--- src/rtl/bomb_pkg.sv ---
// Shared types and constants for the bomb countdown timer: BCD digit type,
// countdown state encoding and the level-0 default time.
package bomb_pkg;

  typedef logic [3:0] bcd_digit_t;

  typedef enum logic [1:0] {
    IDLE    = 2'd0,
    RUN     = 2'd1,
    PAUSE   = 2'd2,
    EXPIRED = 2'd3
  } state_t;

  localparam bcd_digit_t DEF_THREE = 4'd2;
  localparam bcd_digit_t DEF_TWO   = 4'd0;
  localparam bcd_digit_t DEF_ONE   = 4'd0;

endpackage

--- src/rtl/bcd_digit_dec.sv ---
// One BCD digit of a borrow-chained decrementer; a zero digit that must
// lend rolls to 9 and passes the borrow on.
module bcd_digit_dec
  import bomb_pkg::*;
(
  input  bcd_digit_t digit,
  input  logic       borrow_in,
  output bcd_digit_t next_digit,
  output logic       borrow_out
);

  always_comb begin
    next_digit = digit;
    borrow_out = 1'b0;
    if (borrow_in) begin
      if (digit == 4'd0) begin
        next_digit = 4'd9;
        borrow_out = 1'b1;
      end else begin
        next_digit = digit - 4'd1;
      end
    end
  end

endmodule

--- src/rtl/bomb_countdown_timer.sv ---
// Three-digit BCD countdown with load/start/stop control and expiry flags.
// Optional `warning` output is built only when COUNTDOWN_WARN_EN is defined.
module bomb_countdown_timer
  import bomb_pkg::*;
#(
  parameter int TICK_DIV  = 50_000_000,
  parameter int WARN_SECS = 10
) (
  input  logic       clk,
  input  logic       reset,
  input  logic       load,
  input  logic       start,
  input  logic       stop,
  input  logic [3:0] value_three,
  input  logic [3:0] value_two,
  input  logic [3:0] value_one,
  output logic [3:0] digit_three,
  output logic [3:0] digit_two,
  output logic [3:0] digit_one,
  output logic       running,
  output logic       expired,
  output logic       expired_pulse,
  output logic       warning
);

  localparam int             CNT_W   = $clog2(TICK_DIV);
  localparam logic [CNT_W-1:0] CNT_MAX = CNT_W'(TICK_DIV - 1);

  state_t           state, next_state;
  logic [CNT_W-1:0] cnt;
  logic             tick;
  bcd_digit_t       dec_three, dec_two, dec_one;
  bcd_digit_t       next_three, next_two, next_one;
  logic             borrow_one, borrow_two, borrow_three;
  logic             time_nz, dec_zero, do_dec;

  function automatic bcd_digit_t sat9(input logic [3:0] d);
    return (d > 4'd9) ? 4'd9 : d;
  endfunction

  bcd_digit_dec u_dec_one (
    .digit(digit_one), .borrow_in(1'b1),
    .next_digit(dec_one), .borrow_out(borrow_one)
  );
  bcd_digit_dec u_dec_two (
    .digit(digit_two), .borrow_in(borrow_one),
    .next_digit(dec_two), .borrow_out(borrow_two)
  );
  bcd_digit_dec u_dec_three (
    .digit(digit_three), .borrow_in(borrow_two),
    .next_digit(dec_three), .borrow_out(borrow_three)
  );

  assign time_nz  = (digit_three != 4'd0) || (digit_two != 4'd0) || (digit_one != 4'd0);
  assign dec_zero = (dec_three == 4'd0) && (dec_two == 4'd0) && (dec_one == 4'd0);
  assign tick     = (state == RUN) && (cnt == CNT_MAX);
  // A borrow out of the hundreds digit means 000 would wrap, so it blocks the decrement.
  assign do_dec   = tick && !stop && !borrow_three;

  always_ff @(posedge clk or posedge reset) begin
    if (reset) state <= IDLE;
    else       state <= next_state;
  end

  always_comb begin
    next_state = state;
    if (load) begin
      next_state = IDLE;
    end else begin
      case (state)
        IDLE, PAUSE: if (start) next_state = time_nz ? RUN : EXPIRED;
        RUN: begin
          if (stop)                  next_state = PAUSE;
          else if (tick && dec_zero) next_state = EXPIRED;
        end
        default: next_state = state;
      endcase
    end
  end

  always_comb begin
    running = (state == RUN);
    expired = (state == EXPIRED);
  end

  // Stop freezes the prescaler so a resume finishes the partial second.
  always_ff @(posedge clk or posedge reset) begin
    if (reset) begin
      cnt <= '0;
    end else if (load) begin
      cnt <= '0;
    end else if (state == RUN) begin
      if (!stop) cnt <= tick ? '0 : cnt + 1'b1;
    end else if (start && state == IDLE) begin
      cnt <= '0;
    end
  end

  always_comb begin
    next_three = digit_three;
    next_two   = digit_two;
    next_one   = digit_one;
    if (load) begin
      next_three = sat9(value_three);
      next_two   = sat9(value_two);
      next_one   = sat9(value_one);
    end else if (do_dec) begin
      next_three = dec_three;
      next_two   = dec_two;
      next_one   = dec_one;
    end
  end

  always_ff @(posedge clk or posedge reset) begin
    if (reset) begin
      digit_three   <= DEF_THREE;
      digit_two     <= DEF_TWO;
      digit_one     <= DEF_ONE;
      expired_pulse <= 1'b0;
    end else begin
      digit_three   <= next_three;
      digit_two     <= next_two;
      digit_one     <= next_one;
      expired_pulse <= (next_state == EXPIRED) && (state != EXPIRED);
    end
  end

`ifdef COUNTDOWN_WARN_EN
  localparam logic [9:0] WARN_LIM = 10'(WARN_SECS);
  logic [9:0] next_secs;

  assign next_secs = 10'(next_three) * 10'd100 + 10'(next_two) * 10'd10 + 10'(next_one);

  always_ff @(posedge clk or posedge reset) begin
    if (reset) warning <= 1'b0;
    else       warning <= (next_state == RUN) && (next_secs != 10'd0) && (next_secs <= WARN_LIM);
  end
`else
  assign warning = 1'b0;
`endif

endmodule

--- config.mk ---
export PLATFORM = ihp-sg13g2
export DESIGN_NAME = bomb_countdown_timer
export DESIGN_NICKNAME = d
export VERILOG_FILES = /design/src/rtl/bomb_pkg.sv /design/src/rtl/bcd_digit_dec.sv /design/src/rtl/bomb_countdown_timer.sv
export SDC_FILE = /design/constraint.sdc
export NUM_CORES = 1
export LEC_CHECK = 0
export ABC_AREA = 1
export BUFFER_PORTS_ARGS = -buffer_cell sg13g2_buf_2
export CORE_MARGIN = 20
export CORE_UTILIZATION = 40
export DETAILED_ROUTE_END_ITERATION = 7
export GPL_TIMING_DRIVEN = 0
export SYNTH_ARGS = -nofsm -noshare
export SYNTH_HDL_FRONTEND = slang
export SYNTH_SLANG_ARGS = --single-unit
--- constraint.sdc ---
create_clock -name clk -period 3.5 [get_ports clk]
set_clock_uncertainty 0.15 [all_clocks]
set_input_delay 0 -clock clk [delete_from_list [all_inputs] [get_ports clk]]
set_output_delay 0 -clock clk [all_outputs]
set_load 0.05 [all_outputs]
Yosys cells after proc, flatten, opt, wreduce, memory -nomap -nowiden:

Index checks and enable logic that the tools add are counted.

* bits in registers: 41
* latch bits: 0
* RAM bits: 0
* ROM bits: 0
* output and inout bits: 16
* logic and storage cells: 76
* memories kept: 0

* add/subtract/negate cells: 4
* $mul: 0
* div/mod/pow operators: 0
* order comparisons: 3
* eq/ne operators: 7
* shift operators: 0
* muxes and demuxes: 30
* bitwise operators: 0
* reduce and logical (&&, ||, !) cells: 26

Operators with widths (number)
* $mux 26: 5
* $mux 4: 14
* $add 26x1->26 const B: 1
* $eq 26x26->1 const B: 1
* $logic_not 4->1: 6
* $gt 4x4->1 const B: 3
* $reduce_bool 4->1: 3
* $sub 4x1->4 const B: 3
* $mux 2: 5
* $logic_and 1x1->1: 8
* $eq 2x2->1 const B: 3
* $mux 1: 5
* $pmux 2 s2: 1
* $ne 3x3->1 const B: 1
* $reduce_bool 3->1: 1
* $eq 2x1->1 const B: 1
* $logic_not 1->1: 2
* $logic_not 2->1: 1
* $logic_or 1x1->1: 2
* $ne 2x2->1 const B: 1
* $reduce_and 2->1: 1
* $reduce_bool 2->1: 1
* $reduce_or 2->1: 1

Logic depth before layout (Yosys ltp):

Gate-level depths: netlist (run 1).

* word-level depth: 14
* mapped depth: 13
* gate-level depth less buffers: 13

Cells and area by module:

From an unflattened synthesis (run 1), not the netlist that was laid out.

* cells, all modules: 354
* area, all modules: 4570.3 um^2

By module, submodules not included
* bomb_countdown_timer: instances 1, cells an instance 294, area each 4080.4 um^2, seq. area each 2008.5 um^2
* bcd_digit_dec: instances 3, cells an instance 20, area each 163.3 um^2, seq. area each 0.0 um^2

Least setup slack after synthesis (run 1):

OpenSTA, ideal clock, no wires.

* kind: reg2reg
* start point: register state[0]
* end point: register digit_one[0]
* data arrival time: 1432 ps
* data required time: 3226 ps
* setup slack: 1794 ps
* cell stages (with the launch flop): 12
* buffers on the path: 1
* path through: dfrbpq_1 -> inv_1 -> nor2_1 -> nand3_1 -> nor3_1 -> nand3_1 -> nor3_1 -> nand2_1 -> nand2_2 -> buf_4 -> nor2_1 -> a21oi_1

* longest elaborated chain between the ends: 5

Ends and longest elaborated chain
* from (decl): RTL line bomb_countdown_timer.sv:29 `state_t state, next_state;`
* from (signal assigned): RTL line bomb_countdown_timer.sv:62 `else state <= next_state;`
* $eq 2x1->1
* net running: RTL line bomb_countdown_timer.sv:20 `output logic running,`
* $logic_and 1x1->1: RTL line bomb_countdown_timer.sv:56 `assign tick = (state == RUN) && (cnt == CNT_MAX);`
* $logic_and 1x1->1 (2 in a row): RTL line bomb_countdown_timer.sv:58 `assign do_dec = tick && !stop && !borrow_three;`
* $reduce_bool 2->1 (no line)
* to (signal assigned): RTL line bomb_countdown_timer.sv:123 `digit_one <= next_one;`
* to (decl): RTL line bomb_countdown_timer.sv:19 `output logic [3:0] digit_one,`

The timed path passes the listed nets, and every way through them passes these cells.
A chain may end at the register's enable or synchronous reset.

Worst setup path in the final report (run 1):

* start point: register state[0]
* end point: register cnt[23]

* longest elaborated chain between the ends: 6

Ends and longest elaborated chain
* $eq 2x1->1: RTL line bomb_countdown_timer.sv:56, bomb_countdown_timer.sv:92
* $logic_and 1x1->1: RTL line bomb_countdown_timer.sv:56
* $mux 26 (2 in a row): RTL line bomb_countdown_timer.sv:93 `if (!stop) cnt <= tick ? '0 : cnt + 1'b1;`
* $mux 26: RTL line bomb_countdown_timer.sv:92 `end else if (state == RUN) begin`
* $mux 26: RTL line bomb_countdown_timer.sv:90 `end else if (load) begin`
* to (signal assigned): RTL line bomb_countdown_timer.sv:93
* to (decl): RTL line bomb_countdown_timer.sv:30 `logic [CNT_W-1:0] cnt;`

Parallel ways exist; a longest one is shown, timed or not. The select of a mux whose other input is x is not followed.

==> flow_summary_export.csv, run 1 <==
group,metric,value,unit
status,status,"finished, final reports clean",
critical_path,crit_path_max_incr_delay,0.39,ns
finish,multi_input_area,0.00208,mm2
finish,syn_to_final_growth,19.8,%
critical_path,critical_path_class,"reg -> reg",
sta,worst_slack,1.40,ns
routing,vias,2439,
place,gp_congestion,0.505,
critical_path,cp_slowest_cell,"dlygate4sd3_1",
clock_network,clock-sinks,41,
routing,via_per_inst,5.83,
sta,slew_headroom,84.7,%
finish,fillCellCount,649,
grt,grt_pass1_vias,2450,
clock_network,cts_tree,"built",
floorplanning,pin_count,33,
pwr,leakage,359,nW
synth,netlist.area_leader.share,44.9,%
synth,synth_area_leader_cell,"dfrbpq_1",
critical_path,arrival,2.06,ns
floorplanning,dieArea,0.0212,mm2
critical_path,r2r_cells,12,
run,maxCapViolCount,0,
finish,mostFrequentLayoutCell,"inv_1",
pwr,power_density,199,mW/mm2
grt,antenna_found_initial,0,
synth,yosysUniqueCellTypes,27,
sta,fmax,476,MHz
sta,period_share,60.1,%
sta,final_max_slew_viol_count,0,
sta,setup-tns-final,0,ns
floorplanning,fp-row-count,27,
critical_path,rr_endpoint,"cnt[23]",
finish,seqCellArea,0.00201,mm2
finish,num_antenna_cells,0,
clock_network,ctsResizeCount,0,
clock_network,numCtsBuffers,9,
grt,grt_pass1_wl,14600,um
clock_network,clock_latency,0.23,ns
synth,ys_seq_elements,41,
clock_network,cts-root-buf,"buf_4",
critical_path,cp_data_required_time,3.46,ns
grt,overflow,0,
synth,syn_inst,337,
critical_path,crit_fanout,8,
clock_network,cts_setup_buffers,0,
synth,syn_avg_cell_area,13.3,um2
synth,syn-num-nets,354,
min_path,hp-class,"in -> reg",
sta,grt_setup_unrepaired,"false",
routing,postRouteAntennaNets,0,
finish,layout_common_cells,"inv_1, nand2_1, nor2_1, dfrbpq_1, o21ai_1",
routing,wl_per_cell,22.0,um
synth,seq_area_frac_synth,44.9,%
synth,yosysWarnings,1,
grt,grt_max_degree,9,
pwr,ir_drop,1320,uV
routing,drc_errors,0,
finish,fin_nets,430,
place,io_buffers,30,
clock_network,cts_hold_buffers,21,
synth,synth_area_leaders,"dfrbpq_1, nand2_1, o21ai_1",
place,place_hpwl,6860,um
critical_path,crit_chain,"inv_1, nor2_1, nand2_1, o21ai_1, dlygate4sd3_1, nor2_1, inv_1, nor2_1, nand2_1, inv_1, nand4_1, a21oi_1",
floorplanning,core,0.0107,mm2
routing,drt_wl_total,9190,um
clock_network,clock_path_buffers,2,
sta,setup_viol,0,
sta,tightestPinTransition,0.384,ns
clock_network,clk_pin_slew,0.05,ns
clock_network,htree_levels,3,
sta,finalHoldViolCount,0,
critical_path,r2r-start,"state[0]",
floorplanning,taps,0,
floorplanning,floorplan.initialDensity,41.7,%
critical_path,crit_path_end_kind,"flop",
sta,fin_crit,2.10,ns
floorplanning,die_y,146,um
critical_path,regToRegSetupSlack,1.40,ns
floorplanning,die_w,146,um
routing,drt_iter0_drc,150,
critical_path,cp-start-kind,"flop",
critical_path,startpoint,"state[0]",
sta,fanout_violations,0,
routing,drt-pass1-iter-count,5,
critical_path,crit_end,"cnt[23]",
place,place_ws,1.59,ns
finish,drive_gt1_share,14.6,%
grt,gr-usage-all-layers,5.96,%
synth,netlist_area,0.00447,mm2
## report_power, final
group          internal (mW)  total (mW)  switching, mW
combinational         0.0617       0.168          0.106
clock                  0.100       0.216          0.115
sequential             0.664       0.682         0.0182
total                  0.826        1.07          0.239
## cell families (layout without fill, tap and decap cells)
logic type / after synthesis / in the layout / synth area share, %
flip-flops: 41 / 41 / 44.9
buffers and inverters: 60 / 141 / 8.36
AND/OR/NAND/NOR: 175 / 175 / 33.7
other: 1 / 1 / 0.162
AO/OA/AOI/OAI: 57 / 57 / 11.8
XOR/XNOR: 3 / 3 / 0.974
## worst min path at each step
stage              startpoint             end  slack [ns]  cells past startpoint
6_report                 load        state[0]        0.03                      3
5_1_grt                  load        state[0]        0.04                      3
4_1_cts                  load        state[0]        0.02                      3
3_5_place_dp   value_three[3]  digit_three[3]        0.06                      3
3_3_place_gp   value_three[3]  digit_three[3]        0.05                      3
2_1_floorplan  value_three[3]  digit_three[3]       -0.02                      2
## worst max-delay path: cells and delay by family (launching register included)
kind,cells,cell delay (ns)
AOI/OAI and AO/OA,2,0.14
buffers and inverters,4,0.64
DFF,1,0.20
and+or+nand+nor,6,0.83
## cell type report
class	instances	area share, %
Multi-Input combinational cell	235	38.8
Sequential cell	41	37.5
Timing Repair Buffer	65	13.4
Inverter	54	5.59
Clock buffer	9	2.44
Buffer	6	1.39
Clock inverter	7	0.712
Tie cell	1	0.136
## sequential cells by signal, indices dropped and copies added (netlist names)
register       count
digit_two          4
cnt               26
digit_three        4
digit_one          4
state              2
expired_pulse      1
## metal layers
layer	track usage [%]	up-vias	wire length (um)	share of wire, %
Metal2	15.5	1112	4970	54
Metal3	9.14	40	4060	44
Metal1	-	1283	-	-
Metal4	0	4	141	1.5
Metal5	0	-	23	0.25
## synth_stat cells, drive strengths merged
| master | instances |
|---|---|
| nand2b | 6 |
| nand4 | 10 |
| inv | 54 |
| buf | 6 |
| nand3 | 28 |
| a21o | 1 |
| nand3b | 2 |
| nor3 | 16 |
| tielo | 1 |
| nor2 | 47 |
| xnor2 | 3 |
| nor2b | 4 |
| a21oi | 21 |
| and3 | 1 |
| and2 | 4 |
| a22oi | 1 |
| a221oi | 1 |
| o21ai | 33 |
| nand2 | 56 |
| nor4 | 1 |
| dfrbpq | 41 |
## through the flow
stage	power [mW]	utilization, %	hold WS [ns]	area [um2]	std cells
floorplan	0.790	-	-0.0247	4470	337
global placement	0.833	44.2	0.0507	4740	367
detailed placement	0.839	45.1	0.0594	4840	381
CTS	1.07	49.9	0.0244	5350	418
global route	1.10	49.9	0.0367	5350	418
finish	1.07	49.9	0.0331	5350	418
Power figures use the tool's default switching activity.
==> inputs of run 2 (changes only) <==
Clock period 3.5 ns to 1.95 ns, I/O delays scaled along.
==> run 2 against run 1 <==
Compared with the run above:
- clock power up 79%
- maximum frequency grew 16%
- clock-buffer cell count unchanged
- utilization up 0.73 points
- cell count grew 2.2%
- highest routed layer unchanged
- wire length is 1.6% higher
- sequential power increased by 80%
- global-route usage hardly changed
- first-iteration DRC count increased by 6.7%
==> flow_summary_export.csv, run 2 (synthesis gave the netlist of run 1 again) <==
group,metric,value,unit
status,status,"finished, final reports clean",
floorplanning,floorplan.initialDensity,41.7,%
grt,grt_pass1_wl,14600,um
critical_path,crit_fanout,6,
routing,vias,2494,
pwr,ir_drop,2380,uV
clock_network,clk_pin_slew,0.05,ns
sta,final_max_slew_viol_count,0,
critical_path,crit_path_max_incr_delay,0.38,ns
critical_path,path_common_cell,"nor2_2",
finish,largest_reg_flops,26,
critical_path,worst_path_dominant_cell_family,"simple AND/OR/NAND/NOR gates",
floorplanning,pin_count,33,
place,dpl.cell_count,381,
routing,drc_errors,0,
floorplanning,die_w,146,um
clock_network,cts-root-buf,"buf_4",
critical_path,path_buf_inv,3,
critical_path,cp_slowest_cell,"dlygate4sd3_1",
min_path,hp-class,"in -> reg",
place,placed_area,0.00484,mm2
finish,top_register,"cnt",
clock_network,htree_levels,3,
clock_network,cts_tree,"built",
grt,antenna_found_initial,0,
finish,num_antenna_cells,0,
pwr,power_density,354,mW/mm2
routing,drt-pass1-iter-count,4,
pwr,p_total,1.92,mW
finish,finalNonFillerCells,427,
critical_path,critical_path_class,"reg -> reg",
grt,overflow,0,
place,io_buffers,30,
finish,fin_area,0.00543,mm2
place,place_hpwl,6860,um
finish,syn_to_final_growth,21.6,%
run,maxCapViolCount,0,
floorplanning,die_y,146,um
grt,grt_max_degree,9,
finish,drive_gt1_share,15.7,%
sta,tightestPinTransition,0.378,ns
place,gp_congestion,0.505,
sta,fin_crit,1.82,ns
routing,wl_per_cell,21.9,um
sta,setup-tns-final,0,ns
floorplanning,core,0.0107,mm2
sta,setup_viol,0,
finish,mostFrequentLayoutCell,"inv_1",
critical_path,cp_data_required_time,1.92,ns
grt,grt_pass1_vias,2452,
routing,drt_iter0_drc,160,
critical_path,arrival,1.79,ns
critical_path,crit_path_end_kind,"flop",
clock_network,numCtsBuffers,9,
sta,fanout_violations,0,
floorplanning,dieArea,0.0212,mm2
clock_network,clock-sinks,41,
sta,slew_headroom,84.9,%
finish,fin_nets,439,
critical_path,cp-start-kind,"flop",
floorplanning,taps,0,
critical_path,crit_chain,"nor2_2, nand2_2, nor2_2, nand2_2, nor2_2, nand4_1, buf_2, inv_2, nand2_1, nand3_1, nor2_1, a21oi_1, dlygate4sd3_1, nand2_1",
clock_network,clock_path_buffers,2,
sta,fmax,550,MHz
sta,period_share,93.2,%
sta,finalHoldViolCount,0,
routing,via_per_inst,5.84,
routing,postRouteAntennaNets,0,
floorplanning,fp-row-count,27,
clock_network,clock_latency,0.23,ns
pwr,leakage,353,nW
finish,layout_common_cells,"inv_1, nand2_1, nor2_1, dfrbpq_1",
routing,drt_wl_total,9340,um
grt,gr-usage-all-layers,5.96,%
==> run 2: cell types whose count changed in the layout (fill, tap and decap cells not counted) <==
cell | previous run | this run
dfrbpq_1 | 41 | 39
buf_1 | 17 | 23
dfrbpq_2 | 0 | 2
nor2_1 | 41 | 40
buf_2 | 30 | 33
nor2_2 | 6 | 7
==> run 2: per-stage QoR <==
| stage | hold slack, ns | setup WS [ns] | utilization [%] |
|---|---|---|---|
| 6_report | 0.0405 | 0.132 | 50.6 |
| 5_1_grt | 0.0663 | -0.0151 | 50.6 |
| 4_1_cts | 0.0391 | 0.0367 | 50.0 |
| 3_5_place_dp | 0.0594 | 0.0383 | 45.1 |
| 3_3_place_gp | 0.0507 | 0.233 | 44.2 |
| 2_1_floorplan | -0.0247 | 0.244 | - |
==> run 2: worst min-delay path: cells and delay by family <==
family,cells,cell delay (ns)
AND/OR/NAND/NOR,4,0.24
AO/OA/AOI/OAI,1,0.06
buffers and inverters,1,0.06
==> run 2: area by class of cell <==
| class | instances | area, um2 |
|---|---|---|
| Multi-Input combinational cell | 235 | 2080 |
| Timing Repair Buffer | 74 | 787 |
| Tie cell | 1 | 7.26 |
| Clock buffer | 9 | 131 |
| Sequential cell | 41 | 2010 |
| Inverter | 54 | 299 |
| Clock inverter | 7 | 38.1 |
| Buffer | 6 | 74.4 |
| Fill cell | 653 | 5300 |
==> run 2: what timing repair did <==
action,CTS,global route
setup buffers,1,8
endpoints found under the hold margin,15,0
endpoints found under the setup margin,2,14
gates resized for setup,0,5
hold buffers,21,0
pin swaps,0,4
==> run 2: path summary, 6_finish.rpt <==
| check | start | endpoint | slack [ns] | cells past startpoint |
|---|---|---|---|---|
| setup reg to reg | digit_one[0] | digit_three[3] | 0.13 | 14 |
| hold reg to reg | cnt[15] | cnt[15] | 0.14 | 2 |
| min in group asynchronous | reset | digit_three[0] | 0.35 | 4 |
| hold / removal | stop | state[1] | 0.04 | 6 |
| setup / recovery | digit_one[0] | digit_three[3] | 0.13 | 14 |
| max in group asynchronous | reset | cnt[16] | 0.79 | 6 |
==> run 2: power by group <==
| group | internal, mW | switching [mW] | total, mW |
|---|---|---|---|
| Sequential | 1.19 | 0.0327 | 1.23 |
| Clock | 0.180 | 0.206 | 0.386 |
| Combinational | 0.116 | 0.194 | 0.310 |
==> run 2: metal layers <==
metal | wire length (um) | up-vias | GRT usage, %
Metal5 | 49 | - | 0
Metal4 | 151 | 10 | 0
Metal3 | 4110 | 46 | 9.14
Metal2 | 5030 | 1137 | 15.5
Metal1 | - | 1301 | -
==> inputs of run 3 (changes only) <==
Settings changed: GPL_TIMING_DRIVEN 0 to unset.
==> run 3 against run 2 <==
Compared with the run above:
- the run now ends with hold timing unresolved
- power shrank 0.88%
- clock power barely moved
- setup slack improved by 0.0067 ns
- design area down 2.1%
- register-to-register slack is essentially flat
- non-clock buffer count decreased by 10
- utilization is 1.0 points lower
==> flow_summary_export.csv, run 3 (synthesis gave the netlist of run 1 again) <==
group,metric,value,unit
status,status,"finished with violations",
status,violations,"hold timing",
pwr,clockPowerShare,20.4,%
critical_path,critical_path_class,"reg -> reg",
finish,fin_util,49.6,%
place,place_hpwl,6520,um
critical_path,cp_data_required_time,1.92,ns
pwr,p_int,1.48,mW
finish,layout_common_cells,"inv_1, nand2_1, nor2_1, dfrbpq_1, o21ai_1",
min_path,hold_depth,6,
sta,fanout_violations,0,
routing,drt_iter0_drc,132,
clock_network,clock_latency,0.24,ns
pwr,combinationalPowerShare,15.4,%
sta,finalHoldViolCount,1,
pwr,ir_drop,2930,uV
finish,finalNonFillerCells,417,
grt,grt_pass1_vias,2319,
finish,seqCellArea,0.00201,mm2
clock_network,cts_tree,"built",
floorplanning,die_y,146,um
min_path,hp-class,"in -> reg",
run,maxCapViolCount,0,
sta,tightestPinTransition,0.254,ns
finish,syn_to_final_growth,19.0,%
finish,largest_reg_flops,26,
sta,setup-tns-final,0,ns
clock_network,cts-root-buf,"buf_4",
floorplanning,taps,0,
grt,gr-usage-all-layers,5.68,%
clock_network,clk_pin_slew,0.05,ns
critical_path,crit_path_end_kind,"flop",
critical_path,cp-start-kind,"flop",
critical_path,arrival,1.79,ns
sta,fmax,552,MHz
routing,vias,2314,
finish,multi_input_area,0.00209,mm2
sta,slew_headroom,89.9,%
clock_network,clock-sinks,41,
routing,drc_errors,0,
routing,postRouteAntennaNets,0,
finish,fillCellCount,653,
critical_path,crit_fanout,5,
floorplanning,fp-row-count,27,
floorplanning,core,0.0107,mm2
place,io_buffers,31,
pwr,leakage,357,nW
floorplanning,pin_count,33,
floorplanning,die_w,146,um
pwr,seq_power_share,64.3,%
grt,overflow,0,
sta,period_share,92.9,%
pwr,power_density,358,mW/mm2
finish,drive_gt1_share,14.9,%
routing,wl_per_cell,20.8,um
clock_network,numCtsBuffers,9,
routing,drt_wl_total,8680,um
floorplanning,floorplan.initialDensity,41.7,%
finish,mostFrequentLayoutCell,"inv_1",
grt,grt_pass1_wl,13900,um
sta,final_max_slew_viol_count,0,
floorplanning,dieArea,0.0212,mm2
sta,fin_hold_ws,-0.000480,ns
critical_path,r2r_cells,14,
critical_path,regToRegSetupSlack,0.14,ns
sta,setup_viol,0,
finish,top_register,"cnt",
place,dpl.cell_count,378,
routing,drt-pass1-iter-count,4,
sta,fin_crit,1.81,ns
clock_network,htree_levels,3,
finish,fin_nets,429,
sta,grt_setup_unrepaired,"false",
grt,grt_max_degree,9,
clock_network,clock_path_buffers,2,
grt,antenna_found_initial,0,
pwr,sw_frac_of_total,22.4,%
pwr,power.switching,0.426,mW
routing,via_per_inst,5.55,
place,gp_congestion,0.506,
finish,num_antenna_cells,0,
==> run 3: what timing repair did <==
item	4_1_cts	5_1_grt
hold buffers	20	0
resized for setup	0	2
hold endpoints to repair	23	0
setup buffers	0	3
endpoints found under the setup margin	0	7
==> run 3: cell type report <==
type                    instances  share of cell area [%]
repair buffers                 70                    14.1
flip-flops and latches         41                    37.8
clock inverters                 7                   0.716
clock buffers                   9                    2.46
multi-input cells             235                    39.2
inverters                      54                    5.63
tie cells                       1                   0.136
==> run 3: final timing paths <==
| path | startpoint | to |
|---|---|---|
| min in group asynchronous | reset | expired_pulse |
| worst min register to register | cnt[23] | cnt[23] |
| worst min-delay path | stop | digit_two[3] |
| max in group asynchronous | reset | cnt[21] |
| worst max register to register | digit_one[3] | digit_three[3] |
| worst max-delay path | digit_one[3] | digit_three[3] |
==> run 3: metal layers <==
metal | routed length [um] | track usage, %
Metal5 | 0 | 0
Metal4 | 167 | 0
Metal3 | 3740 | 8.96
Metal2 | 4770 | 14.4
==> run 3: stage by stage <==
stage               cell area, um2  setup slack (ns)  power, mW
finish                        5320             0.139       1.90
global route                  5320            0.0110       1.98
CTS                           5290             0.104       1.92
detailed placement            4790             0.165       1.50
global placement              4790             0.257       1.50
floorplan                     4470             0.244       1.42
==> run 3: critical path, stage by stage (launching register included) <==
cell and delay (ns):
dfrbpq_1 0.22, nor2_2 0.11, nand2_2 0.09, nor2_2 0.09
nand2_2 0.07, nor2_2 0.09, nand4_1 0.11, buf_2 0.11
inv_2 0.03, nand2_1 0.06, nand3_1 0.06, nor2_1 0.04
a21oi_1 0.06, dlygate4sd3_1 0.37, nand2_1 0.04
==> run 3: power by group through the flow <==
stage	Clock, mW	Combinational (mW)	Sequential, mW
6_report	0.388	0.293	1.22
5_1_grt	0.434	0.320	1.23
4_1_cts	0.402	0.291	1.22
3_5_place_dp	0	0.260	1.24
3_3_place_gp	0	0.258	1.24
2_1_floorplan	0	0.138	1.28
